Note: the PDK is modified. The flow below ran on IHP SG13G2 with a modified .lib file, in which the cells' delays, pin capacitances and power were randomly rescaled. The results are therefore not those of the original IHP SG13G2. The other PDK files (.lef, .gds, wire RC) are unchanged.

==> config.mk <==
export PLATFORM = ihp-sg13g2
export DESIGN_NAME = distance_avg_filter_flat
export DESIGN_NICKNAME = d
export VERILOG_FILES = /design/src/rtl/dist_filter_pkg.sv /design/src/rtl/distance_avg_filter_if.sv /design/src/rtl/dist_ring_buf.sv /design/src/rtl/distance_avg_filter.sv /design/src/flat_wrapper.sv
export SDC_FILE = /design/constraint.sdc
export NUM_CORES = 1
export LEC_CHECK = 0
export BUFFER_PORTS_ARGS = -buffer_cell sg13g2_buf_2
export CAP_MARGIN = 20
export CORE_UTILIZATION = 56
export CTS_CLUSTER_DIAMETER = 200
export DETAILED_ROUTE_END_ITERATION = 8
export LIB_FILES = /design/modified/sg13g2_stdcell_typ_1p20V_25C.lib
export PLACE_DENSITY = 0.78
export SYNTH_ARGS = -nofsm -noshare
export SYNTH_HDL_FRONTEND = slang
export SYNTH_SLANG_ARGS = --single-unit
==> constraint.sdc <==
create_clock -name clk -period 2.4 [get_ports clk]
set_input_delay 0 -clock clk [delete_from_list [all_inputs] [get_ports clk]]
set_output_delay 0 -clock clk [all_outputs]
set_load 0.01 [all_outputs]
==> src/rtl/dist_filter_pkg.sv <==
// ---------------------------------------------------------------------------
// dist_filter_pkg
// Shared constants and helpers for the distance moving-average filter.
//   DIST_W             : width of a raw ADC distance sample
//   DEFAULT_LOG2_DEPTH : default log2 of the averaging window length
//   dist_t             : one distance sample
//   acc_width()        : accumulator width that holds a full window sum
//                        plus the rounding offset without overflow
// ---------------------------------------------------------------------------
package dist_filter_pkg;

  localparam int DIST_W             = 12;
  localparam int DEFAULT_LOG2_DEPTH = 4;

  typedef logic [DIST_W-1:0] dist_t;

  // A window of 2^log2_depth samples of (2^data_w - 1) plus half an LSB of
  // the shifted result still fits in data_w + log2_depth bits.
  function automatic int acc_width(input int data_w, input int log2_depth);
    return data_w + log2_depth;
  endfunction

endpackage

==> src/rtl/distance_avg_filter_if.sv <==
// ---------------------------------------------------------------------------
// distance_avg_filter_if
// Sample/result bundle between the ADC data path and the averaging filter.
//   sample_valid : single-cycle strobe, distance_in valid this cycle
//   distance_in  : raw distance sample
//   clear        : synchronous window flush
//   avg_out      : rounded mean of the window
//   avg_valid    : window full, avg_out meaningful
//   avg_strobe   : one-cycle pulse per avg_out update
//   fill_count   : samples currently in the window
// Modports: master = sample source / result consumer, slave = filter.
// ---------------------------------------------------------------------------
interface distance_avg_filter_if
  import dist_filter_pkg::*;
#(
  parameter int DATA_W     = DIST_W,
  parameter int LOG2_DEPTH = DEFAULT_LOG2_DEPTH
);

  logic                  sample_valid;
  logic [DATA_W-1:0]     distance_in;
  logic                  clear;
  logic [DATA_W-1:0]     avg_out;
  logic                  avg_valid;
  logic                  avg_strobe;
  logic [LOG2_DEPTH:0]   fill_count;

  modport master (
    output sample_valid, distance_in, clear,
    input  avg_out, avg_valid, avg_strobe, fill_count
  );

  modport slave (
    input  sample_valid, distance_in, clear,
    output avg_out, avg_valid, avg_strobe, fill_count
  );

endinterface

==> src/rtl/dist_ring_buf.sv <==
// ---------------------------------------------------------------------------
// dist_ring_buf
// Simple dual-port RAM: one write port, one synchronous read port,
// 2^ADDR_W x DATA_W. The array has no reset so it maps onto block RAM.
//   clk     : clock
//   wr_en   : write enable
//   wr_addr : write address
//   wr_data : write data
//   rd_addr : read address, registered on clk
//   rd_data : data at rd_addr as of the previous edge
// ---------------------------------------------------------------------------
module dist_ring_buf
  import dist_filter_pkg::*;
#(
  parameter int DATA_W = DIST_W,
  parameter int ADDR_W = DEFAULT_LOG2_DEPTH
) (
  input  logic              clk,
  input  logic              wr_en,
  input  logic [ADDR_W-1:0] wr_addr,
  input  logic [DATA_W-1:0] wr_data,
  input  logic [ADDR_W-1:0] rd_addr,
  output logic [DATA_W-1:0] rd_data
);

  logic [DATA_W-1:0] mem_q [2**ADDR_W];
  logic [DATA_W-1:0] rd_data_q;

  always_ff @(posedge clk) begin
    if (wr_en) begin
      mem_q[wr_addr] <= wr_data;
    end
    rd_data_q <= mem_q[rd_addr];
  end

  assign rd_data = rd_data_q;

endmodule

==> src/rtl/distance_avg_filter.sv <==
// ---------------------------------------------------------------------------
// distance_avg_filter
// Boxcar moving average over the last 2^LOG2_DEPTH distance samples with
// round-half-up output. Results are registered one cycle after each
// accepted sample.
//   clk     : system clock
//   reset_n : asynchronous active-low reset
//   bus     : distance_avg_filter_if.slave (samples in, average out)
// ---------------------------------------------------------------------------
module distance_avg_filter
  import dist_filter_pkg::*;
#(
  parameter int DATA_W     = DIST_W,
  parameter int LOG2_DEPTH = DEFAULT_LOG2_DEPTH
) (
  input  logic                 clk,
  input  logic                 reset_n,
  distance_avg_filter_if.slave bus
);

  localparam int ACC_W = acc_width(DATA_W, LOG2_DEPTH);
  localparam logic [LOG2_DEPTH:0] FULL = {1'b1, {LOG2_DEPTH{1'b0}}};
  localparam logic [ACC_W-1:0] ROUND_HALF =
    {{(ACC_W-1){1'b0}}, 1'b1} << (LOG2_DEPTH - 1);

  logic [LOG2_DEPTH-1:0] wr_ptr_q, wr_ptr_d;
  logic [LOG2_DEPTH:0]   fill_q, fill_d;
  logic [ACC_W-1:0]      acc_q, acc_d;
  logic [DATA_W-1:0]     avg_q, avg_d;
  logic                  avg_valid_q, avg_valid_d;
  logic                  strobe_q, strobe_d;

  logic                  accept;
  logic                  full;
  logic [DATA_W-1:0]     old_rd;
  logic [ACC_W-1:0]      old_ext;
  logic [ACC_W-1:0]      acc_sum;
  logic [ACC_W-1:0]      acc_rounded;
  logic [DATA_W-1:0]     avg_next;
  logic [LOG2_DEPTH-1:0] unused_frac;

  assign accept = bus.sample_valid & ~bus.clear;
  assign full   = (fill_q == FULL);

  // The read address is the next write pointer, so the RAM output always
  // holds the previous-lap sample at the current wr_ptr. Read and write
  // addresses never collide on a write cycle because the pointer advances.
  dist_ring_buf #(
    .DATA_W (DATA_W),
    .ADDR_W (LOG2_DEPTH)
  ) u_ring (
    .clk     (clk),
    .wr_en   (accept),
    .wr_addr (wr_ptr_q),
    .wr_data (bus.distance_in),
    .rd_addr (wr_ptr_d),
    .rd_data (old_rd)
  );

  // Until the window is full the slot being overwritten holds nothing yet.
  assign old_ext     = full ? {{LOG2_DEPTH{1'b0}}, old_rd} : '0;
  assign acc_sum     = acc_q + {{LOG2_DEPTH{1'b0}}, bus.distance_in} - old_ext;
  assign acc_rounded = acc_sum + ROUND_HALF;
  assign {avg_next, unused_frac} = acc_rounded;

  always_comb begin
    wr_ptr_d    = wr_ptr_q;
    fill_d      = fill_q;
    acc_d       = acc_q;
    avg_d       = avg_q;
    avg_valid_d = avg_valid_q;
    strobe_d    = 1'b0;
    if (bus.clear) begin
      wr_ptr_d    = '0;
      fill_d      = '0;
      acc_d       = '0;
      avg_d       = '0;
      avg_valid_d = 1'b0;
    end else if (accept) begin
      wr_ptr_d = wr_ptr_q + 1'b1;
      fill_d   = full ? fill_q : fill_q + 1'b1;
      acc_d    = acc_sum;
      avg_d    = avg_next;
      strobe_d = 1'b1;
      if (fill_d == FULL) begin
        avg_valid_d = 1'b1;
      end
    end
  end

  always_ff @(posedge clk or negedge reset_n) begin
    if (!reset_n) begin
      wr_ptr_q    <= '0;
      fill_q      <= '0;
      acc_q       <= '0;
      avg_q       <= '0;
      avg_valid_q <= 1'b0;
      strobe_q    <= 1'b0;
    end else begin
      wr_ptr_q    <= wr_ptr_d;
      fill_q      <= fill_d;
      acc_q       <= acc_d;
      avg_q       <= avg_d;
      avg_valid_q <= avg_valid_d;
      strobe_q    <= strobe_d;
    end
  end

  assign bus.avg_out    = avg_q;
  assign bus.avg_valid  = avg_valid_q;
  assign bus.avg_strobe = strobe_q;
  assign bus.fill_count = fill_q;

endmodule

==> src/flat_wrapper.sv <==
// flat-port wrapper written by rule: the top's interface ports become plain ports
module distance_avg_filter_flat import dist_filter_pkg::*;
#(
  parameter int DATA_W     = DIST_W,
  parameter int LOG2_DEPTH = DEFAULT_LOG2_DEPTH
)
  (clk, reset_n, bus_sample_valid, bus_distance_in, bus_clear, bus_avg_out, bus_avg_valid, bus_avg_strobe, bus_fill_count);
  distance_avg_filter_if #(.DATA_W(DATA_W), .LOG2_DEPTH(LOG2_DEPTH)) bus_i ();
  input  logic clk;
  input  logic reset_n;
  input wire logic [$bits(bus_i.sample_valid)-1:0] bus_sample_valid;
  input wire logic [$bits(bus_i.distance_in)-1:0] bus_distance_in;
  input wire logic [$bits(bus_i.clear)-1:0] bus_clear;
  output wire logic [$bits(bus_i.avg_out)-1:0] bus_avg_out;
  output wire logic [$bits(bus_i.avg_valid)-1:0] bus_avg_valid;
  output wire logic [$bits(bus_i.avg_strobe)-1:0] bus_avg_strobe;
  output wire logic [$bits(bus_i.fill_count)-1:0] bus_fill_count;
  assign bus_i.sample_valid = bus_sample_valid;
  assign bus_i.distance_in = bus_distance_in;
  assign bus_i.clear = bus_clear;
  assign bus_avg_out = bus_i.avg_out;
  assign bus_avg_valid = bus_i.avg_valid;
  assign bus_avg_strobe = bus_i.avg_strobe;
  assign bus_fill_count = bus_i.fill_count;
  distance_avg_filter #(.DATA_W(DATA_W), .LOG2_DEPTH(LOG2_DEPTH)) u_core (.clk(clk), .reset_n(reset_n), .bus(bus_i));
endmodule
==> ihp-sg13g2_excerpts/config.mk <==
# From ihp-sg13g2/config.mk (excerpt)
# The design's config.mk overrides what is set with ?=.
export DONT_USE_CELLS += \
sg13g2_lgcp_1 \
sg13g2_sighold \
sg13g2_slgcp_1 \
sg13g2_dfrbp_2
export IO_PLACER_V ?= Metal2
export IO_PLACER_H ?= Metal3
export MIN_ROUTING_LAYER    ?= Metal2
export MAX_ROUTING_LAYER    ?= Metal5
==> ihp-sg13g2_excerpts/tech.lef <==
# From ihp-sg13g2/lef/sg13g2_tech.lef (excerpt)
LAYER Metal1
  TYPE ROUTING ;
  DIRECTION HORIZONTAL ;
  PITCH 0.42 ;
  WIDTH 0.16 ;
END Metal1
LAYER Metal2
  TYPE ROUTING ;
  DIRECTION VERTICAL ;
  PITCH 0.48 ;
  WIDTH 0.20 ;
END Metal2
LAYER Metal3
  TYPE ROUTING ;
  DIRECTION HORIZONTAL ;
  PITCH 0.42 ;
  WIDTH 0.20 ;
END Metal3
LAYER Metal4
  TYPE ROUTING ;
  DIRECTION VERTICAL ;
  PITCH 0.48 ;
  WIDTH 0.20 ;
END Metal4
LAYER Metal5
  TYPE ROUTING ;
  DIRECTION HORIZONTAL ;
  PITCH 0.42 ;
  WIDTH 0.20 ;
END Metal5
# From ihp-sg13g2/lef/sg13g2_stdcell.lef (excerpt)
SITE CoreSite
  CLASS CORE ;
  SIZE 0.48 BY 3.78 ;
END CoreSite
==> ihp-sg13g2_excerpts/setRC.tcl <==
# From ihp-sg13g2/setRC.tcl (excerpt)
# Resistance in kohm and capacitance in pF, per um of wire. Final timing uses extracted values instead.
set_layer_rc -layer Metal2 -resistance 2.53519E-03 -capacitance 1.69121E-04
set_layer_rc -layer Metal3 -resistance 1.54329E-03 -capacitance 1.82832E-04
set_layer_rc -layer Metal4 -resistance 6.31424E-04 -capacitance 1.66454E-04
set_layer_rc -layer Metal5 -resistance 6.84051E-04 -capacitance 8.57431E-05
set_wire_rc -signal -resistance 2.07259E-03 -capacitance 1.73072E-04
set_wire_rc -clock -resistance 2.48603E-03 -capacitance 1.44812E-04
==> ihp-sg13g2_excerpts/modified/cells.lib <==
/* Modified .lib (not the original IHP SG13G2 values) */
/* An excerpt, not the whole library; the values are the modified ones that the flow read. It holds,
   for a selection of cell families, the type with the most instances after synthesis (run 1). Some
   cells of the worst setup path after layout (run 1) are included. Some of that path's arcs have
   their delay table, with only the index points near the path's slews and loads. Of an arc's
   conditions, only those that set its delay on the path are kept. Further tables are examples, with
   their first few index points only. Everything else is left out. */
/* /design/modified/sg13g2_stdcell_typ_1p20V_25C.lib (modified) */
library (sg13g2_stdcell_typ_1p20V_25C) {
  delay_model : table_lookup;
  capacitive_load_unit (1,pf);
  leakage_power_unit : "1pW";
  time_unit : "1ns";
  voltage_unit : "1V";
  nom_voltage : 1.2;
  power_lut_template (POWER_7x7ds1) {
    variable_1 : input_transition_time;
    variable_2 : total_output_net_capacitance;
  }
  lu_table_template (TIMING_DELAY_7x7ds1) {
    variable_1 : input_net_transition;
    variable_2 : total_output_net_capacitance;
  }
  power_lut_template (passive_POWER_7x1ds1) {
    variable_1 : input_transition_time;
  }
  cell (sg13g2_a21o_1) {
    area : 12.7008;
    pin (X) {
      direction : "output";
      function : "((A1*A2)+B1)";
      timing () {
        related_pin : "A2";
        timing_sense : positive_unate;
        timing_type : combinational;
        when : "!B1";
        cell_fall (TIMING_DELAY_7x7ds1) {
          index_1 ("0.0186, 0.0966");
          index_2 ("0.001, 0.0234");
          values ( \
            "0.104575, 0.171634", \
            "0.137076, 0.20482" \
          );
        }
      }
    }
    pin (A1) {
      direction : "input";
      capacitance : 0.00211971;
    }
    pin (A2) {
      direction : "input";
      capacitance : 0.00218973;
    }
    pin (B1) {
      direction : "input";
      capacitance : 0.00205267;
    }
  }
  cell (sg13g2_a21oi_1) {
    area : 9.072;
    cell_leakage_power : 104.174;
    pin (Y) {
      direction : "output";
      function : "!((A1*A2)+B1)";
    }
    pin (A1) {
      direction : "input";
      capacitance : 0.00235086;
    }
    pin (A2) {
      direction : "input";
      capacitance : 0.0023786;
    }
    pin (B1) {
      direction : "input";
      capacitance : 0.00224507;
    }
  }
  cell (sg13g2_and2_1) {
    area : 9.072;
    cell_leakage_power : 68.805;
    pin (X) {
      direction : "output";
      function : "(A*B)";
    }
    pin (A) {
      direction : "input";
      capacitance : 0.00294937;
    }
    pin (B) {
      direction : "input";
      capacitance : 0.0029419;
    }
  }
  cell (sg13g2_and4_1) {
    area : 14.5152;
    pin (X) {
      direction : "output";
      function : "(A*B*C*D)";
      timing () {
        related_pin : "C";
        timing_sense : positive_unate;
        timing_type : combinational;
        cell_rise (TIMING_DELAY_7x7ds1) {
          index_1 ("0.0966, 0.174");
          index_2 ("0.001, 0.0234, 0.039");
          values ( \
            "0.136108, 0.205416, 0.24313", \
            "0.154016, 0.224277, 0.262093" \
          );
        }
      }
    }
    pin (A) {
      direction : "input";
      capacitance : 0.00274893;
    }
    pin (B) {
      direction : "input";
      capacitance : 0.00289512;
    }
    pin (C) {
      direction : "input";
      capacitance : 0.00288978;
    }
    pin (D) {
      direction : "input";
      capacitance : 0.00289901;
    }
  }
  cell (sg13g2_buf_1) {
    area : 7.2576;
    cell_leakage_power : 110.317;
    pin (X) {
      direction : "output";
      function : "A";
    }
    pin (A) {
      direction : "input";
      capacitance : 0.00226339;
    }
  }
  cell (sg13g2_buf_8) {
    area : 23.5872;
    pin (X) {
      direction : "output";
      function : "A";
      timing () {
        related_pin : "A";
        timing_sense : positive_unate;
        timing_type : combinational;
        cell_rise (TIMING_DELAY_7x7ds1) {
          index_1 ("0.0186, 0.0966, 0.174, 0.3294");
          index_2 ("0.001, 0.1872");
          values ( \
            "0.0575465, 0.132572", \
            "0.0964889, 0.172726", \
            "0.121824, 0.200084", \
            "0.158459, 0.241316" \
          );
        }
      }
    }
    pin (A) {
      direction : "input";
      capacitance : 0.00856578;
    }
  }
  cell (sg13g2_dfrbpq_1) {
    area : 48.9888;
    cell_leakage_power : 331.835;
    pin (Q) {
      direction : "output";
      function : "IQ";
      timing () {
        related_pin : "CLK";
        timing_sense : non_unate;
        timing_type : rising_edge;
        cell_fall (TIMING_DELAY_7x7ds1) {
          index_1 ("0.0186, 0.0966");
          index_2 ("0.001, 0.0234");
          values ( \
            "0.134228, 0.181933", \
            "0.166948, 0.214762" \
          );
        }
      }
    }
    pin (CLK) {
      direction : "input";
      capacitance : 0.0025758;
      internal_power () {
        rise_power (passive_POWER_7x1ds1) {
          index_1 ("0.0186, 0.0966");
          values ( \
            "0.0135876, 0.0131124" \
          );
        }
      }
    }
    pin (D) {
      direction : "input";
      capacitance : 0.00132025;
    }
    pin (RESET_B) {
      direction : "input";
      capacitance : 0.00473059;
    }
    ff (IQ,IQN) {
      clear : "RESET_B'";
      clocked_on : "CLK";
      next_state : "D";
    }
  }
  cell (sg13g2_inv_1) {
    area : 5.4432;
    cell_leakage_power : 32.7617;
    pin (Y) {
      direction : "output";
      function : "!(A)";
      timing () {
        related_pin : "A";
        timing_sense : negative_unate;
        timing_type : combinational;
        cell_rise (TIMING_DELAY_7x7ds1) {
          index_1 ("0.0186, 0.0966");
          index_2 ("0.001, 0.0234");
          values ( \
            "0.0180969, 0.0747093", \
            "0.0350534, 0.112094" \
          );
        }
      }
    }
    pin (A) {
      direction : "input";
      capacitance : 0.00220794;
    }
  }
  cell (sg13g2_mux2_1) {
    area : 18.144;
    cell_leakage_power : 192.144;
    pin (X) {
      direction : "output";
      function : "(!S*A0)+(S*A1)";
      timing () {
        related_pin : "A0";
        timing_sense : positive_unate;
        timing_type : combinational;
        cell_rise (TIMING_DELAY_7x7ds1) {
          index_1 ("0.0186, 0.0966, 0.174");
          index_2 ("0.001, 0.0234");
          values ( \
            "0.0839835, 0.159055", \
            "0.121735, 0.19716", \
            "0.147425, 0.2238" \
          );
        }
      }
      internal_power () {
        related_pin : "S";
        rise_power (POWER_7x7ds1) {
          index_1 ("0.0186, 0.0966, 0.174");
          index_2 ("0.001, 0.0234, 0.039");
          values ( \
            "0.0100752, 0.0104977, 0.0105282", \
            "0.00997383, 0.0103749, 0.0104397", \
            "0.0099392, 0.0102617, 0.01033" \
          );
        }
      }
    }
    pin (A0) {
      direction : "input";
      capacitance : 0.00328105;
    }
    pin (A1) {
      direction : "input";
      capacitance : 0.00340384;
    }
    pin (S) {
      direction : "input";
      capacitance : 0.00595937;
    }
  }
  cell (sg13g2_nand2_1) {
    area : 7.2576;
    cell_leakage_power : 81.2456;
    pin (Y) {
      direction : "output";
      function : "!(A*B)";
    }
    pin (A) {
      direction : "input";
      capacitance : 0.00328996;
    }
    pin (B) {
      direction : "input";
      capacitance : 0.00339506;
    }
  }
  cell (sg13g2_nand3_1) {
    area : 9.072;
    pin (Y) {
      direction : "output";
      function : "!(A*B*C)";
      timing () {
        related_pin : "B";
        timing_sense : negative_unate;
        timing_type : combinational;
        cell_fall (TIMING_DELAY_7x7ds1) {
          index_1 ("0.0186, 0.0966, 0.174");
          index_2 ("0.001, 0.0234");
          values ( \
            "0.0597126, 0.21128", \
            "0.088817, 0.249833", \
            "0.108009, 0.285164" \
          );
        }
      }
    }
    pin (A) {
      direction : "input";
      capacitance : 0.00328294;
    }
    pin (B) {
      direction : "input";
      capacitance : 0.00343082;
    }
    pin (C) {
      direction : "input";
      capacitance : 0.00339625;
    }
  }
  cell (sg13g2_nor2_1) {
    area : 7.2576;
    cell_leakage_power : 47.2664;
    pin (Y) {
      direction : "output";
      function : "!(A+B)";
    }
    pin (A) {
      direction : "input";
      capacitance : 0.00291905;
    }
    pin (B) {
      direction : "input";
      capacitance : 0.0028023;
    }
  }
  cell (sg13g2_nor4_2) {
    area : 21.7728;
    pin (Y) {
      direction : "output";
      function : "!(A+B+C+D)";
      timing () {
        related_pin : "C";
        timing_sense : negative_unate;
        timing_type : combinational;
        cell_rise (TIMING_DELAY_7x7ds1) {
          index_1 ("0.0186, 0.0966, 0.174");
          index_2 ("0.001, 0.0468, 0.078");
          values ( \
            "0.0951492, 0.381166, 0.572986", \
            "0.119772, 0.408334, 0.600734", \
            "0.136323, 0.433594, 0.626242" \
          );
        }
      }
    }
    pin (A) {
      direction : "input";
      capacitance : 0.00552852;
    }
    pin (B) {
      direction : "input";
      capacitance : 0.00548847;
    }
    pin (C) {
      direction : "input";
      capacitance : 0.00544518;
    }
    pin (D) {
      direction : "input";
      capacitance : 0.00531261;
    }
  }
  cell (sg13g2_o21ai_1) {
    area : 9.072;
    cell_leakage_power : 127.906;
    pin (Y) {
      direction : "output";
      function : "!((A1+A2)*B1)";
      timing () {
        related_pin : "B1";
        timing_sense : negative_unate;
        timing_type : combinational;
        when : "(!A1 * A2)";
        cell_fall (TIMING_DELAY_7x7ds1) {
          index_1 ("0.0186, 0.0966");
          index_2 ("0.001, 0.0234, 0.039");
          values ( \
            "0.0293112, 0.120404, 0.182098", \
            "0.049266, 0.158309, 0.220931" \
          );
        }
      }
    }
    pin (A1) {
      direction : "input";
      capacitance : 0.00266352;
    }
    pin (A2) {
      direction : "input";
      capacitance : 0.00263907;
    }
    pin (B1) {
      direction : "input";
      capacitance : 0.00253561;
    }
  }
  cell (sg13g2_or2_1) {
    area : 9.072;
    cell_leakage_power : 64.3412;
    pin (X) {
      direction : "output";
      function : "(A+B)";
      timing () {
        related_pin : "A";
        timing_sense : positive_unate;
        timing_type : combinational;
        cell_rise (TIMING_DELAY_7x7ds1) {
          index_1 ("0.0186, 0.0966");
          index_2 ("0.001, 0.0234");
          values ( \
            "0.0535484, 0.116224", \
            "0.0888539, 0.152027" \
          );
        }
      }
    }
    pin (A) {
      direction : "input";
      capacitance : 0.00264156;
    }
    pin (B) {
      direction : "input";
      capacitance : 0.00245792;
    }
  }
  cell (sg13g2_tiehi) {
    area : 7.2576;
    cell_leakage_power : 37.743;
    pin (L_HI) {
      direction : "output";
      function : "1";
    }
  }
  cell (sg13g2_xnor2_1) {
    area : 14.5152;
    cell_leakage_power : 89.5928;
    pin (Y) {
      direction : "output";
      function : "!(A^B)";
      timing () {
        related_pin : "A";
        timing_sense : non_unate;
        timing_type : combinational;
        cell_rise (TIMING_DELAY_7x7ds1) {
          index_1 ("0.0186, 0.0966");
          index_2 ("0.001, 0.0234, 0.039");
          values ( \
            "0.0391652, 0.134219, 0.19897", \
            "0.0589952, 0.15738, 0.222393" \
          );
        }
      }
      internal_power () {
        related_pin : "B";
        rise_power (POWER_7x7ds1) {
          index_1 ("0.0186, 0.0966");
          index_2 ("0.001, 0.0234");
          values ( \
            "0.0163071, 0.0162393", \
            "0.0156158, 0.015939" \
          );
        }
      }
    }
    pin (A) {
      direction : "input";
      capacitance : 0.00455365;
    }
    pin (B) {
      direction : "input";
      capacitance : 0.00412153;
    }
  }
}
The following results are with the modified .lib, not the original.
## Word-level counts from Yosys, hierarchy flattened

Memory sizes are Yosys's and may differ from the RTL's. A register that Yosys moved wholly into a read port is not among the register bits.
Index checks and enable logic that the tools add are counted.

- RAM bits: 192
- Output and inout bits: 19
- Flip-flop bits (word level): 39
- Input bits: 16
- Word-level logic and storage cells: 35
- Memories: 1

Memory list:

| memory | depth | bits a word | rd ports | clocked after Yosys merged registers in | write ports | RTL line | RTL |
|---|---|---|---|---|---|---|---|
| u_core.u_ring.mem_q | 16 | 12 | 1 | 1 | 1 | dist_ring_buf.sv:26 | `logic [DATA_W-1:0] mem_q [2**ADDR_W];` |

- Add/sub/neg operators: 5
- Mux-type cells: 16
- Bitwise operators: 2
- Reductions and logical operators: 3
- Equal/unequal tests: 2

Operator list:

| cell | number |
|---|---|
| 12-bit 2-to-1 mux | 3 |
| 16-bit 2-to-1 mux | 2 |
| 16-bit by 12-bit adder with 16-bit output | 1 |
| 16-bit by 4-bit adder with 16-bit output, second input constant | 1 |
| 16-bit subtractor | 1 |
| 5-bit 2-to-1 mux | 3 |
| 5-bit equality test, second input constant | 2 |
| 4-bit 2-to-1 mux | 2 |
| 1-bit 2-to-1 mux | 6 |
| 5-bit by 1-bit adder with 5-bit output, second input constant | 1 |
| 4-bit by 1-bit adder with 4-bit output, second input constant | 1 |
| 2-bit nonzero test | 2 |
| 2-bit AND reduction | 1 |
| 1-bit AND | 1 |
| 1-bit inverter | 1 |

## Longest topological paths before layout

Gate-level depths: netlist (run 1).

- Word-level depth: 6
- Depth in mapped cells: 19
- Gate-level depth less buffers: 13

## Modules after synthesis

Synthesis (run 1) repeated with hierarchy kept, for this count alone.

- Cell total of the unflattened synthesis: 1054
- Area total of the unflattened synthesis: 23273.8 um2

Modules (own cells, without submodules):

| module | area each (um2) | times used | sequential area each (um2) | cells each |
|---|---|---|---|---|
| dist_ring_buf | 16882.1 | 1 | 9993.7 | 570 |
| distance_avg_filter | 6391.7 | 1 | 1910.6 | 484 |

## Worst setup path after synthesis (run 1)

Ideal clock, no wire load.

- Path type: register to register
- Start point: register u_core.fill_q[0] (netlist: u_core.bus.fill_count[0])
- End point: register u_core.avg_q[11] (netlist: u_core.bus.avg_out[11])
- Path buffers: 4
- Cell stages (with the launch flop): 18
- Setup time: 0.110 ns
- Arrival: 2.265 ns
- Period minus slack after synthesis: 2.376 ns
- Path slack: 0.024 ns
- Cell sequence: dfrbpq_1 buf_16 nor4_2 buf_8 nand4_1 nand3_1 buf_8 and2_2 a22oi_1 a221oi_1 a21o_1 buf_8 a21o_1 and4_1 or3_2 nand4_1 nor4_1 nor4_2

- Longest elaborated chain between the ends: 6

RTL lines:

| what | RTL line | RTL |
|---|---|---|
| start, declared | distance_avg_filter.sv:27 | `logic [LOG2_DEPTH:0] fill_q, fill_d;` |
| start signal, assigned | distance_avg_filter.sv:101 | `fill_q <= fill_d;` |
| 5-bit equality test | distance_avg_filter.sv:43 | `assign full = (fill_q == FULL);` |
| 12-bit 2-to-1 mux | distance_avg_filter.sv:61 | `assign old_ext = full ? {{LOG2_DEPTH{1'b0}}, old_rd} : '0;` |
| 16-bit subtractor | distance_avg_filter.sv:62 | `assign acc_sum = acc_q + {{LOG2_DEPTH{1'b0}}, bus.distance_in} - old_ext;` |
| 16-bit by 4-bit adder with 16-bit output | distance_avg_filter.sv:63 | `assign acc_rounded = acc_sum + ROUND_HALF;` |
| 12-bit 2-to-1 mux | distance_avg_filter.sv:79 | `end else if (accept) begin` |
| 12-bit 2-to-1 mux | distance_avg_filter.sv:73 | `if (bus.clear) begin` |
| end signal, assigned | distance_avg_filter.sv:103 | `avg_q <= avg_d;` |
| end, declared | distance_avg_filter.sv:29 | `logic [DATA_W-1:0] avg_q, avg_d;` |

Every way passes these cells. The select of a mux whose other input is x is not followed.
A chain may end at the register's enable or synchronous reset.

## Worst setup path after layout (run 1)

- Start point: register u_core.fill_q[1] (netlist: u_core.bus.fill_count[1])
- End point: register u_core.avg_q[11] (netlist: u_core.bus.avg_out[11])

The elaborated chain is that of the path after synthesis.

## The excerpt's cells in the synthesized netlist (run 1)

Cells by type:

| cell | number | area of all instances (um2) |
|---|---|---|
| dfrbpq_1 | 243 | 11904.3 |
| mux2_1 | 193 | 3501.8 |
| buf_1 | 87 | 631.4 |
| nor2_1 | 83 | 602.4 |
| nand2_1 | 68 | 493.5 |
| o21ai_1 | 52 | 471.7 |
| xnor2_1 | 45 | 653.2 |
| a21oi_1 | 35 | 317.5 |
| and2_1 | 29 | 263.1 |
| nand3_1 | 27 | 244.9 |
| inv_1 | 16 | 87.1 |
| buf_8 | 14 | 330.2 |
| a21o_1 | 13 | 165.1 |
| and4_1 | 7 | 101.6 |
| or2_1 | 7 | 63.5 |
| nor4_2 | 2 | 43.5 |
| tiehi | 1 | 7.3 |
| other types (23) | 214 | 4176.3 |
| all cells | 1136 | 24058.5 |

## Cell delays on the worst setup path of the routed design (run 1)

Extracted parasitics: loads include the wires, and delays are computed at the effective capacitance, not at the whole load.

- Path type: register to register
- Clock arrival at the launching flip-flop: 0.3012 ns

Arc by arc:

| cell | pins | edge in and out | input wire delay (ns) | input slew (ns) | fanout | output load (pF) | arc delay (ns) |
|---|---|---|---|---|---|---|---|
| dfrbpq_1 | CLK to Q | rise to fall | 0.0000 | 0.0273 | 2 | 0.0097 | 0.1563 |
| nor4_2 | B to Y | fall to rise | 0.0001 | 0.0334 | 1 | 0.0145 | 0.1997 |
| buf_8 | A to X | rise to rise | 0.0003 | 0.1831 | 5 | 0.0397 | 0.1400 |
| buf_8 | A to X | rise to rise | 0.0009 | 0.0403 | 3 | 0.0105 | 0.0722 |
| and2_2 | A to X | rise to rise | 0.0001 | 0.0204 | 8 | 0.0375 | 0.1202 |
| o21ai_1 | B1 to Y | rise to fall | 0.0002 | 0.0756 | 1 | 0.0036 | 0.0559 |
| a221oi_1 | B1 to Y | fall to rise | 0.0000 | 0.0409 | 2 | 0.0112 | 0.2022 |
| buf_2 | A to X | rise to rise | 0.0002 | 0.2084 | 7 | 0.0309 | 0.1785 |
| buf_1 | A to X | rise to rise | 0.0004 | 0.0786 | 1 | 0.0043 | 0.0875 |
| nand3b_1 | A_N to Y | rise to rise | 0.0000 | 0.0301 | 1 | 0.0045 | 0.0783 |
| and4_1 | A to X | rise to rise | 0.0000 | 0.0549 | 1 | 0.0036 | 0.1142 |
| a221oi_1 | B2 to Y | rise to fall | 0.0000 | 0.0340 | 2 | 0.0138 | 0.1149 |
| nor3_2 | C to Y | fall to rise | 0.0003 | 0.1404 | 2 | 0.0116 | 0.1341 |
| and4_1 | C to X | rise to rise | 0.0002 | 0.1246 | 2 | 0.0086 | 0.1662 |
| nand3_1 | B to Y | rise to fall | 0.0001 | 0.0498 | 1 | 0.0068 | 0.1119 |
| buf_4 | A to X | fall to fall | 0.0001 | 0.0930 | 4 | 0.0163 | 0.1121 |
| and2_1 | B to X | fall to fall | 0.0001 | 0.0301 | 1 | 0.0033 | 0.0601 |
| a21o_1 | A2 to X | fall to fall | 0.0000 | 0.0193 | 1 | 0.0076 | 0.1246 |
| nor4_2 | C to Y | fall to rise | 0.0001 | 0.0413 | 1 | 0.0027 | 0.1128 |

- Arrival: 2.6460 ns
- Required time: 2.5823 ns
- Path slack: -0.0637 ns

The following results are with the modified .lib, not the original.
==> results of run 1 <==
-- worst max-delay path: cells and delay by family, from the launching register on --
kind	cells	cell delay (ps)
AOI/OAI and AO/OA	4	490
and+or+nand+nor	9	1090
DFF	1	160
buffers and inverters	5	590
-- cells in the mapped netlist (12+ instances only) --
| library cell | n |
|---|---|
| sg13g2_a21o_1 | 13 |
| sg13g2_a21oi_1 | 35 |
| sg13g2_a22oi_1 | 13 |
| sg13g2_and2_1 | 29 |
| sg13g2_buf_1 | 87 |
| sg13g2_buf_8 | 14 |
| sg13g2_dfrbpq_1 | 243 |
| sg13g2_inv_1 | 16 |
| sg13g2_mux2_1 | 193 |
| sg13g2_mux4_1 | 60 |
| sg13g2_nand2_1 | 68 |
| sg13g2_nand3_1 | 27 |
| sg13g2_nand3b_1 | 13 |
| sg13g2_nand4_1 | 12 |
| sg13g2_nor2_1 | 83 |
| sg13g2_nor3_1 | 21 |
| sg13g2_o21ai_1 | 52 |
| sg13g2_xnor2_1 | 45 |
| sg13g2_xor2_1 | 21 |
-- metrics by stage --
stage | worst slack (ps) | total power [mW] | hold WS [ps] | utilization [%] | setup TNS [ps]
floorplan | 24.4 | 9.84 | 84.4 | - | 0
global placement | 19.7 | 10.2 | 206 | 61.0 | 0
detailed placement | -123 | 10.2 | 210 | 61.0 | -379
CTS | -31.5 | 15.4 | 1.52 | 65.7 | -31.5
global route | -261 | 15.9 | 3.51 | 66.3 | -1250
finish | -63.7 | 15.5 | 11.9 | 66.3 | -113
-- final cells by class --
cell class	instances	share of cell area, %
clock buffers	42	6.10
inverters	16	0.311
multi-input cells	760	39.0
flip-flops and latches	243	42.5
tie cells	204	5.29
repair buffers	215	6.81
-- flip-flops by register name, indices dropped and copies added, names as in the netlist --
name                   flops
u_core.acc_q              16
u_core.u_ring.rd_data     12
u_core.bus.avg_valid       1
u_core.bus.avg_strobe      1
u_core.u_ring.mem_q      192
u_core.bus.avg_out        12
u_core.bus.fill_count      5
u_core.wr_ptr_q            4
-- worst paths after layout --
path	startpoint	end	slack (ps)
worst min-delay path	bus_distance_in[6]	u_core.u_ring.mem_q[14][6]	10
worst max register to register	u_core.bus.fill_count[1]	u_core.bus.avg_out[11]	-60
max in group asynchronous	reset_n	u_core.acc_q[12]	1380
worst max-delay path	u_core.bus.fill_count[1]	u_core.bus.avg_out[11]	-60
min in group asynchronous	reset_n	u_core.bus.fill_count[4]	290
worst min register to register	u_core.u_ring.mem_q[2][3]	u_core.u_ring.mem_q[2][3]	260
-- cell families (layout without fill, tap and decap cells) --
| kind of cell | Yosys count | count (layout) | share of synthesized area (%) |
|---|---|---|---|
| other cells | 1 | 204 | 0.0302 |
| mux | 253 | 253 | 24.1 |
| flops | 243 | 243 | 49.5 |
| buf+inv | 132 | 273 | 5.36 |
| simple gates | 312 | 312 | 11.6 |
| compound gates | 129 | 129 | 5.52 |
| xor+xnor | 66 | 66 | 3.98 |
-- where the power goes --
part / total, mW / internal [mW] / switching, mW
clock: 5.12 / 3.99 / 1.13
combinational: 2.64 / 1.59 / 1.05
sequential: 7.73 / 7.51 / 0.219
total: 15.5 / 13.1 / 2.39
-- layer usage --
metal	up-vias	GRT usage, %	share of wire, %
Metal3	207	14.1	43
Metal4	0	0.193	2.9
Metal1	4769	-	-
Metal5	-	0	0
Metal2	4154	22.6	54
-- what timing repair did --
item                       4_1_cts  5_1_grt
hold endpoints to repair        22        0
gates resized for setup          7       22
setup buffers                    8       26
hold buffers                     9        0
setup endpoints to repair        5        9
pin swaps                        9       29
==> impl.org, run 1 <==
** Min path
- The tightest min-delay check is of the in2reg type.
- The worst hold path passes through 2 cells.

** Synthesis
- Seq cells post-synth :: 243
- In the post-synthesis netlist, the biggest area contributors are sg13g2_dfrbpq_1 (49%), sg13g2_mux2_1 (15%), sg13g2_mux4_1 (9.5%), sg13g2_xnor2_1 (2.7%), sg13g2_buf_1 (2.6%).
- Cell Area, Synth :: 0.0241 mm2
- The biggest area contributor in the post-synthesis netlist is sg13g2_dfrbpq_1.
- After synthesis, the netlist uses 40 different library cells.
- A synthesized cell averages 21.2 um2.
- Share of the synthesized area in the top cell type :: 49.5%
- Synthesized instance count :: 1,136
- Yosys warning total :: 1
- Summing the sequential cell areas from Yosys gives 49.5% of the chip area.
- Synth Flop Type :: sg13g2_dfrbpq_1

** Route
- Metal4 wire length :: 1170 um
- Length of routed wiring on Metal2 :: 21,800 um
- DRC violations left :: 0
- Ratio of routed vias to standard cells :: 6.17
- The count of nets left with antenna violations once routing finished came out at 0.
- 1st-pass router iterations :: 4
- Total length of routed wires :: 40,400 um
- After detailed routing, the Metal3 layer carries 17,400 um of wire.
- Iteration-0 DRC Markers :: 423
- After detailed routing, the average wire length per cell comes to 27.3 um.
- Vias after detailed routing :: 9,130

** Worst setup path
- At the worst endpoint, the required time is 2580 ps.
- Slowest cell on the critical path :: sg13g2_nor4_2
- STA classifies the critical path endpoint as a flip-flop.
- Worst Path Class, Setup :: reg2reg
- Worst reg-to-reg path cell count :: 18
- STA classifies the critical path startpoint as a flip-flop.
- The critical path goes through nor4_2 > buf_8 > buf_8 > and2_2 > o21ai_1 > a221oi_1 > buf_2 > buf_1 > nand3b_1 > and4_1 > a221oi_1 > nor3_2 > and4_1 > nand3_1 > buf_4 > and2_1 > a21o_1 > nor4_2.
- Of all nets on the critical path, the largest fanout is 8.
- The largest single stage delay on the critical path is 200 ps.
- Worst EP arrival :: 2650 ps

** CTS
- H-tree lvl count :: 3
- Counting the buffers created by CTS gives 40.
- The longest clock path from root to sink contains 3 buffers.
- Counting every sink on the clock net gives 243.
- Clock-pin slew was measured on the worst setup and hold paths at 30 ps.
- TritonCTS built the clock tree.
- The root buffer cell chosen for the clock tree is sg13g2_buf_8.
- For the worst-skew pair, the clock arrives at the later sink with an insertion delay of 300 ps.

** Die
- After floorplanning, the core was divided into 54 placement rows.
- The floorplan step defined a die boundary enclosing 0.0587 mm2.
- Area of the core region :: 0.0422 mm2
- I/O pin count :: 35
- For this floorplan the total number of well-tap instances is 0.
- Once the floorplan was initialized, standard cells occupied 57.0% of the core.
- Height of the chip :: 242 um
- The die is 242 um wide.

** Final layout
- Cells with a size suffix above 1 make up 10.2% of the layout.
- For this run, the number of standard cells in the final layout without fillers is 1,480.
- Final std cell area, no fill :: 0.0280 mm2
- Compared with the post-synthesis result, the final layout area differs by 16.4%.
- 0 antenna diodes ended up in the layout.
- Combined area of the multi-input logic cells :: 0.0109 mm2
- Most common library cell in the layout ignoring fill and taps :: sg13g2_dfrbpq_1
- Summing all flip-flop and latch instances after layout gives 0.0119 mm2.
- Final layout net count :: 1,496
- Counting the fill cells in the layout gives 1,917.
- Most used cells in the layout excluding fill and tap cells :: sg13g2_dfrbpq_1 (242), sg13g2_tiehi (204), sg13g2_mux2_1 (193)

** Placed design
- The count of buffers added on input and output ports is 34.
- Placer congestion estimate :: 0.497
- The wire-length estimate of the detail-placed layout is 30,600 um.
- After detailed placement, the design holds a cell count of 1,395.
- DP Area :: 0.0258 mm2

** STA
- After layout, the worst path uses 103% of the clock period.
- Skew final :: 8.99 ps
- Slew margin rel. :: 75.4%
- The max-fanout violation count came to 0.
- After layout, the worst setup slack is -63.7 ps.
- Highest attainable clock frequency :: 406 MHz
- Measured slew at the worst slew-check pin :: 618 ps
- Setup violations remaining at the end of the flow were counted as 3.
- The count of final max-slew check failures is 0.
- Period minus WS final :: 2460 ps
- Number of hold-slack violations in the final timing report :: 0
- Setup repair after global routing missed its margin :: yes

** GRT
- Antenna violations before repair :: 0
- Global routing consumed, over all layers together, 9.02% of the routing resources.
- The total overflow left after global routing is 0.
- First-pass GRT wire length :: 63,100 um
- Number of global-route vias before repair :: 9,377
- Pin count of the biggest net entering global routing :: 9

** Outcome
- Outcome :: finished with violations
- Violations in the final reports :: negative setup slack

** Power and ir drop
- LEAKAGE :: 743 nW
- Power density cells :: 553 mW/mm2
- Peak VDD IR :: 0.00858 V

** Job
- Max Cap Violations :: 0
(Power assumes the default switching activity.)
==> inputs of run 2 (changes only) <==
--- a/constraint.sdc
+++ b/constraint.sdc
@@ -3,2 +3,2 @@
 set_output_delay 0 -clock clk [all_outputs]
-set_load 0.01 [all_outputs]
+set_load 0.1 [all_outputs]
The following results are with the modified .lib, not the original.
==> run 2 against run 1 <==
The run now ends clean; wire length is 5.7% higher; register-to-register slack better by 80 ps; highest routed layer is now Metal5; largest power group unchanged; utilization about the same; worst hold slack better by 16 ps; critical path depth down 2; clock power increased by 0.8%; combinational power up 13%; largest cell class unchanged; die area did not move; via count rose by 1.2%; fmax rose by 3.3%; final cell count down 0.88%.
==> impl.org, run 2 (same netlist as run 1, synthesis figures left out) <==
** STA
- The smallest hold slack is 28.0 ps (was 11.9 ps).
- Skew final :: 4.77 ps (was 8.99 ps)
- Period minus WS final :: 2380 ps (was 2460 ps)
- Number of hold-slack violations in the final timing report :: 0 (unchanged)
- Setup repair after global routing missed its margin :: yes (unchanged)
- Number of pins exceeding their max-slew limit in the final report :: 0 (unchanged)
- Max-fanout violation count :: 0 (unchanged)
- The top achievable clock speed came to 419 MHz (was 406 MHz).
- Measured slew at the worst slew-check pin :: 588 ps (was 618 ps)
- Crit share post-route :: 99.3% (was 103%)
- The tightest slew margin relative to the limit came to 76.5% (was 75.4%).
- Count of endpoints failing setup in the final report :: 0 (was 3)

** CTS
- Clock tree buffer depth :: 3 (unchanged)
- H-tree lvl count :: 3 (unchanged)
- The number of buffers inserted during clock tree synthesis came to 40 (unchanged).
- Clock insertion delay at the later pin of the skew report :: 300 ps (about the same)
- The number of clock sinks seen by CTS is 243 (unchanged).
- The TritonCTS clock tree was built (unchanged).
- The clock transition time at the flip-flop clock pins of the worst setup and hold paths came to 30 ps (about the same).
- Root buf cell :: sg13g2_buf_8 (unchanged)

** GRT
- Metal2 global-route usage :: 24.1% (was 22.6%)
- The residual overflow from global routing came to 0 (unchanged).
- The pin count of the biggest net entering global routing was 9 (unchanged).
- The global-route wire length before repair is 65,700 um (was 63,100 um).
- The most heavily used metal layer in global routing is Metal2 (unchanged).
- The Metal3 layer usage reported by global route came to 14.9% (was 14.1%).
- The initial antenna violation count was 0 (unchanged).
- The combined global-route utilization of all metal layers was 9.52% (was 9.02%).
- Number of global-route vias before repair :: 9,397 (was 9,377)
- Metal4 Track Usage GR :: 0.0149% (was 0.193%)

** Route
- The vias after detailed routing is 9,237 (was 9,130).
- Wire per inst :: 29.1 um (was 27.3 um)
- Ratio of routed vias to standard cells :: 6.30 (was 6.17)
- DRC violations left :: 0 (unchanged)
- Total length of routed wires :: 42,600 um (was 40,400 um)
- Iteration-0 DRC Markers :: 550 (was 423)
- 1st-pass router iterations :: 5 (was 4)
- The remaining antenna violation count after routing came to 0 (unchanged).

** Final layout
- Final layout net count :: 1,483 (was 1,496)
- The number of inserted filler cells in the final layout was 1,889 (was 1,917).
- Register with the most flip-flops :: u_core.u_ring.mem_q (unchanged)
- Top flop regs :: u_core.u_ring.mem_q: 192 flops, u_core.acc_q: 16 flops (unchanged)
- The count of antenna diodes in the layout was 0 (unchanged).
- The most frequent standard cell in the layout excluding fill and tap cells was sg13g2_dfrbpq_1 (unchanged).
- Combined area of the multi-input logic cells :: 0.0109 mm2 (about the same)
- The sequential cell area was 0.0119 mm2 (about the same).
- Share of layout cells above drive strength 1 :: 10.4% (was 10.2%)
- The number of flip-flops under the largest register name was 192 (unchanged).
- Most used cells in the layout excluding fill and tap cells: sg13g2_dfrbpq_1 (239), sg13g2_tiehi (204), sg13g2_mux2_1 (193) (was sg13g2_dfrbpq_1 (242), sg13g2_tiehi (204), sg13g2_mux2_1 (193)).
- Area Growth Syn to Fin :: 16.4% (about the same)
- The count of placed standard cells in the final layout, fillers left out came to 1,467 (was 1,480).

** Worst setup path
- The worst reg-to-reg path cell count is 16 (was 18).
- Largest incremental delay on the critical path :: 210 ps (was 200 ps)
- Register-to-register path setup slack :: 20 ps (was -60 ps)
- Worst EP arrival :: 2570 ps (was 2650 ps)
- The cell with the largest stage delay on the worst path was sg13g2_a221oi_1 (was sg13g2_nor4_2).
- The required time at the worst-slack endpoint was 2580 ps (about the same).
- Startpoint kind of the worst setup timing path :: flip-flop (unchanged)
- The number of buffer and inverter instances along the worst setup path came to 3 (was 5).
- The top fanout value on the critical path came to 8 (unchanged).
- The beginning of the worst register-to-register path was u_core.bus.fill_count[1] (unchanged).
- The kind of cell adding the most delay to the critical path was compound AO/OA/AOI/OAI gates (was simple AND/OR/NAND/NOR gates).
- RR Endpoint :: u_core.bus.avg_out[11] (unchanged)
- Cell Chain, Critical Path: nor4_2 > buf_8 > and2_2 > nand2b_1 > a221oi_1 > nand2b_1 > a21o_1 > buf_8 > a21o_2 > buf_1 > a21oi_2 > nor4_1 > a21o_2 > xnor2_1 > a21o_1 > nor4_2 (was nor4_2 > buf_8 > buf_8 > and2_2 > o21ai_1 > a221oi_1 > buf_2 > buf_1 > nand3b_1 > and4_1 > a221oi_1 > nor3_2 > and4_1 > nand3_1 > buf_4 > and2_1 > a21o_1 > nor4_2).
- The classification of the worst setup path is reg2reg (unchanged).
- Worst Setup End Kind :: flip-flop (unchanged)

** Power and ir drop
- The leakage power figure came to 748 nW (was 743 nW).
- The power per unit of standard cell area is 567 mW/mm2 (was 553 mW/mm2).
- Sequential share of power :: 48.7% (was 49.9%)
- The portion of total power attributed to the clock network is 32.5% (was 33.1%).
- Share of total power in combinational logic :: 18.8% (was 17.0%)
- The maximum resistive drop on vdd came to 0.0230 V (was 0.00858 V).
- The net switching share of the total power is 16.7% (was 15.5%).
- Cell internal power dissipation :: 13.2 mW (was 13.1 mW)
- The net switching power of the design is 2.66 mW (was 2.39 mW).

** Die
- The chip width was 242 um (unchanged).
- Number of placement rows :: 54 (unchanged)
- The number of tap cells inserted is 0 (unchanged).
- Height of the chip :: 242 um (unchanged)
- The die area is 0.0587 mm2 (unchanged).
- Initial cell density of the core :: 57.0% (unchanged)
- I/O pin count :: 35 (unchanged)
- Area of the core region :: 0.0422 mm2 (unchanged)

** Outcome
- Outcome: finished, final reports clean (was finished with violations).

** Placed design
- The routability congestion estimate is 0.448 (was 0.497).
- The placed wire-length estimate is 31,700 um (was 30,600 um).
- Number of buffer cells added on primary ports :: 34 (unchanged)
- The number of cells in the design after placement is 1,397 (was 1,395).

** Job
- The max-cap violation count came to 0 (unchanged).

** Min path
- The endpoint of the worst hold path was u_core.acc_q[2] (was u_core.u_ring.mem_q[14][6]).
- The hold-critical path depth came to 4 (was 2).
- Hold path startpoint :: bus_sample_valid (was bus_distance_in[6])
- The worst min-delay path class was in2reg (unchanged).
## run 2: what timing repair did
action                                 CTS  global route
setup endpoints to repair                1             7
pin swaps                                1            33
endpoints found under the hold margin   18             0
hold buffers                             9             0
resized for setup                        0            29
setup buffers                            2            18
## run 2: area by class of cell
cell class,instances,share of cell area (%)
Sequential cell,243,42.5
Tie cell,204,5.29
Multi-Input combinational cell,760,39.0
Inverter,16,0.311
Timing Repair Buffer,202,6.74
Clock buffer,42,6.10
## run 2: worst register-to-register path: stages (launching register included)
cell	delay [ps]
sg13g2_dfrbpq_2	160
sg13g2_nor4_2	180
sg13g2_buf_8	130
sg13g2_and2_2	140
sg13g2_nand2b_1	120
sg13g2_a221oi_1	210
sg13g2_nand2b_1	110
sg13g2_a21o_1	160
sg13g2_buf_8	100
sg13g2_a21o_2	160
sg13g2_buf_1	90
sg13g2_a21oi_2	100
sg13g2_nor4_1	80
sg13g2_a21o_2	150
sg13g2_xnor2_1	120
sg13g2_a21o_1	150
sg13g2_nor4_2	110
## run 2: per-layer routing
layer | share of wire, % | up-vias | wire, um
Metal5 | 0.0023 | - | 1
Metal4 | 2.3 | 2 | 976
Metal3 | 43 | 188 | 18300
Metal2 | 55 | 4302 | 23400
Metal1 | - | 4745 | -
## run 2: how the worst max path moves through the flow
stage,cells past startpoint,endpoint,slack (ps),startpoint
final,16,u_core.bus.avg_out[11],20,u_core.bus.fill_count[1]
after global routing,16,u_core.bus.avg_out[11],-150,u_core.bus.fill_count[1]
after CTS,17,u_core.bus.avg_out[11],20,u_core.bus.fill_count[1]
after detailed placement,16,u_core.bus.avg_out[11],-20,u_core.bus.fill_count[3]
after global placement,17,u_core.bus.avg_out[11],80,u_core.bus.fill_count[3]
after floorplan,19,u_core.bus.avg_out[11],-50,u_core.bus.fill_count[3]
## run 2: power groups by stage
stage          registers, mW  logic [mW]  clock network [mW]
3_5_place_dp            7.78        2.71                   0
6_report                7.73        2.98                5.16
5_1_grt                 7.77        3.18                5.32
3_3_place_gp            7.77        2.67                   0
4_1_cts                 7.73        2.75                5.17
2_1_floorplan           7.90        2.15                   0
## run 2: through the flow
stage          power [mW]  utilization [%]  setup WS [ps]  instance area, um2  TNS, ps
5_1_grt              16.3             66.3           -149               28000     -468
3_3_place_gp         10.4             61.2           83.3               25900        0
4_1_cts              15.6             65.7           20.2               27700        0
3_5_place_dp         10.5             61.2          -15.4               25900    -15.4
6_report             15.9             66.3           15.9               28000        0
2_1_floorplan        10.0                -          -49.4               25600    -83.7
==> inputs of run 3 (changes only) <==
REMOVE_ABC_BUFFERS = 1   (was unset)
The following results are with the modified .lib, not the original.
==> run 3 against run 2 <==
The flow now finishes with violations (negative setup slack); global-route usage decreased by 0.14 points; sequential power about the same; power decreased by 0.91%; wire length decreased by 2.1%; critical path type unchanged; register-to-register slack got worse by 50 ps; clock skew increased by 10 ps; utilization decreased by 0.099 points; count of clock-buffer cells in the layout unchanged; fmax decreased by 2.2%; first-iteration DRC count decreased by 15%; final cell count increased by 1.2%; via count decreased by 1.2%.
==> impl.org, run 3 (same netlist as run 1, synthesis figures left out) <==
** Placed design
- Placer congestion estimate :: 0.468 (was 0.448)
- Number of buffer cells added on primary ports :: 34 (unchanged)
- Post-DP HPWL :: 30,800 um (was 31,700 um)
- The number of cells in the design after placement came to 1,407 (was 1,397).

** STA
- The final number of hold-violating endpoints came to 0 (unchanged).
- The smallest hold slack was 21.3 ps (was 28.0 ps).
- Max-fanout violation count :: 0 (unchanged)
- Least setup slack across all paths after layout :: -37.5 ps (was 15.9 ps)
- The transition time at the pin with the least slew margin came to 596 ps (was 588 ps).
- The share of the clock period used by the worst path came to 102% (was 99.3%).
- Period minus WS final :: 2440 ps (was 2380 ps)
- The count of final max-slew check failures was 0 (unchanged).
- The tightest slew margin relative to the limit is 76.2% (was 76.5%).
- Highest attainable clock frequency :: 410 MHz (was 419 MHz)
- Setup repair after global routing missed its margin :: yes (unchanged)
- The final-report setup violation count is 2 (was 0).
- The final clock skew came to 15.0 ps (was 4.77 ps).

** Worst setup path
- The worst reg-to-reg path cell count is 15 (was 16).
- The required time at the worst-slack endpoint was 2600 ps (was 2580 ps).
- The startpoint kind of the worst setup timing path is a flip-flop (unchanged).
- The highest cell delay on the worst timing path was 210 ps (about the same).
- The beginning of the worst register-to-register path was u_core.bus.fill_count[1] (unchanged).
- Worst Path Class, Setup :: reg2reg (unchanged)
- The number of buffer and inverter instances along the worst setup path is 2 (was 3).
- Cell Chain, Critical Path :: nor4_2 > buf_4 > and2_2 > buf_4 > nand3_1 > nand3_1 > o21ai_1 > a21o_2 > a21o_1 > a21o_1 > and4_1 > o21ai_1 > nand4_1 > nor4_2 > nor4_2 (was nor4_2 > buf_8 > and2_2 > nand2b_1 > a221oi_1 > nand2b_1 > a21o_1 > buf_8 > a21o_2 > buf_1 > a21oi_2 > nor4_1 > a21o_2 > xnor2_1 > a21o_1 > nor4_2)
- Slowest cell on the critical path :: sg13g2_a21o_2 (was sg13g2_a221oi_1)
- Worst Setup End Kind :: flip-flop (unchanged)
- In this design, the critical path's most frequently occurring cell is sg13g2_nor4_2.
- RR Endpoint :: u_core.bus.avg_out[11] (unchanged)
- CP max FO :: 8 (unchanged)
- Top cell family by delay on the critical path :: simple AND/OR/NAND/NOR gates (was compound AO/OA/AOI/OAI gates)
- The register-to-register setup slack is -40 ps (was 20 ps).
- Worst EP arrival :: 2640 ps (was 2570 ps)

** Job
- Max Cap Violations :: 0 (unchanged)

** GRT
- Gr usage total :: 9.39% (was 9.52%)
- Pin count of the biggest net entering global routing :: 9 (unchanged)
- The initial antenna violation count came to 0 (unchanged).
- First-pass GRT wire length :: 64,400 um (was 65,700 um)
- Number of global-route vias before repair :: 9,284 (was 9,397)
- Sum of overflow across all layers after global routing :: 0 (unchanged)

** Power and ir drop
- The total power consumption of the routed design is 15.7 mW (was 15.9 mW).
- Peak VDD IR :: 0.0442 V (was 0.0230 V)
- The leakage power figure is 747 nW (was 748 nW).
- Power density cells :: 562 mW/mm2 (was 567 mW/mm2)

** Die
- The total number of placement rows was 54 (unchanged).
- The area inside the core boundary came to 0.0422 mm2 (unchanged).
- Width of the chip :: 242 um (unchanged)
- I/O pin count :: 35 (unchanged)
- The vertical extent of the die came to 242 um (unchanged).
- The die area was 0.0587 mm2 (unchanged).
- Tap cells :: 0 (unchanged)
- The initial core utilization was 57.0% (unchanged).

** Final layout
- The number of inserted filler cells in the final layout is 1,869 (was 1,889).
- Final standard cell count with taps included and fillers excluded :: 1,484 (was 1,467)
- The final net count is 1,500 (was 1,483).
- The register containing the most flip-flops in the final layout is u_core.u_ring.mem_q (unchanged).
- Sequential standard cell area :: 0.0119 mm2 (about the same)
- The fraction of final layout cells with drive strength greater than 1 is 9.30% (was 10.4%).
- Top flop regs :: u_core.u_ring.mem_q: 192 flops, u_core.acc_q: 16 flops (unchanged)
- Combined area of the multi-input logic cells :: 0.0109 mm2 (about the same)
- Most common library cell in the layout ignoring fill and taps :: sg13g2_dfrbpq_1 (unchanged)
- The count of antenna diodes in the layout came to 0 (unchanged).
- Most used cells in the layout excluding fill and tap cells: sg13g2_dfrbpq_1 (242), sg13g2_tiehi (204), sg13g2_mux2_1 (193) (was sg13g2_dfrbpq_1 (239), sg13g2_tiehi (204), sg13g2_mux2_1 (193)).
- The number of flip-flops under the largest register name is 192 (unchanged).
- The post-synthesis to final-layout area growth came to 16.2% (was 16.4%).

** Route
- Wire per inst :: 28.1 um (was 29.1 um)
- Iteration-0 DRC Markers :: 470 (was 550)
- Vias after detailed routing :: 9,125 (was 9,237)
- The wire length after detailed routing is 41,800 um (was 42,600 um).
- The total iterations of the first detailed-routing run was 5 (unchanged).
- Ratio of routed vias to standard cells :: 6.15 (was 6.30)
- The detailed-route DRC error count is 0 (unchanged).
- Length of routed wiring on Metal2 :: 21,800 um (was 23,400 um)
- Metal4 wire length :: 1180 um (was 976 um)
- The Metal3 routed wirelength came to 18,700 um (was 18,300 um).
- The remaining antenna violation count after routing is 0 (unchanged).

** CTS
- The TritonCTS clock tree is built (unchanged).
- H-tree lvl count :: 3 (unchanged)
- Number of sinks handled by clock tree synthesis :: 243 (unchanged)
- Clock transition time at the flip-flop clock pins of the worst setup and hold paths :: 30 ps (about the same)
- CTS Buf Count :: 40 (unchanged)
- Root buf cell :: sg13g2_buf_8 (unchanged)
- The clock latency of the later-clocked register in the worst-skew pair came to 310 ps (was 300 ps).
- Clock tree buffer depth :: 3 (unchanged)

** Outcome
- Violations in the final reports :: negative setup slack
- Outcome :: finished with violations (was finished, final reports clean)

** Min path
- Hold Path Cell Cnt :: 3 (was 4)
- Path type of the worst min-delay path :: in2reg (unchanged)
- The endpoint of the worst hold path was u_core.bus.avg_strobe (was u_core.acc_q[2]).
- Hold path startpoint :: bus_sample_valid (unchanged)
==> run 3: cell count changes in the layout (fill, tap and decap cells not counted), moves of 3 or more <==
| cell | before | now |
|---|---|---|
| sg13g2_buf_1 | 120 | 140 |
| sg13g2_dfrbpq_2 | 4 | 1 |
| sg13g2_buf_8 | 20 | 13 |
| sg13g2_buf_4 | 9 | 6 |
| sg13g2_a21oi_2 | 11 | 7 |
| sg13g2_a21oi_1 | 31 | 35 |
| sg13g2_dfrbpq_1 | 239 | 242 |
| sg13g2_buf_2 | 53 | 59 |
==> run 3: cell type report <==
class	instances	area share [%]
repair buffers	219	6.78
clock buffers	42	6.11
multi-input cells	760	38.9
flip-flops and latches	243	42.6
inverters	16	0.311
tie cells	204	5.29
==> run 3: repair_timing <==
action                                  4_1_cts  5_1_grt
gates resized for setup                       8       11
endpoints found under the setup margin        6        9
endpoints found under the hold margin        19        0
setup buffers                                 7       18
pin swaps                                     8       28
hold buffers                                 10        0
==> run 3: worst max path at each step <==
stage | startpoint | endpoint | slack, ps | depth (start not counted)
after floorplan | bus_sample_valid | u_core.u_ring.rd_data[0] | -2240 | 7
after global placement | u_core.bus.fill_count[0] | u_core.bus.avg_out[8] | -40 | 17
after detailed placement | u_core.bus.fill_count[0] | u_core.bus.avg_out[8] | -110 | 17
after CTS | u_core.bus.fill_count[3] | u_core.bus.avg_out[8] | 10 | 17
after global routing | u_core.bus.fill_count[0] | u_core.bus.avg_out[11] | -220 | 15
final | u_core.bus.fill_count[1] | u_core.bus.avg_out[11] | -40 | 15
==> run 3: layer usage <==
layer | GRT usage, % | part of all wire (%) | vias up
Metal1 | - | - | 4768
Metal2 | 23.1 | 52 | 4138
Metal3 | 15.1 | 45 | 219
Metal4 | 0.134 | 2.8 | 0
Metal5 | 0 | 0 | -
==> run 3: worst reg2reg max path, delay by kind of cell, from the launching register on <==
family	cells	stage delay, ps
buf+inv	2	290
flops	1	160
compound gates	5	790
simple gates	8	1090
==> run 3: power by group <==
part           internal [mW]  switching, mW  total (mW)
Sequential              7.51          0.221        7.73
Combinational           1.62           1.23        2.85
Clock                   3.99           1.16        5.15
==> run 3: metrics by stage <==
stage	setup TNS, ps	cell area [um2]	worst slack [ps]	util [%]
final	-40.5	28000	-37.5	66.2
after global placement	-39.4	25800	-39.4	61.2
after global routing	-1000	28000	-215	66.2
after detailed placement	-260	25800	-107	61.2
after floorplan	-36280	24300	-2240	-
after CTS	0	27800	10.2	65.8
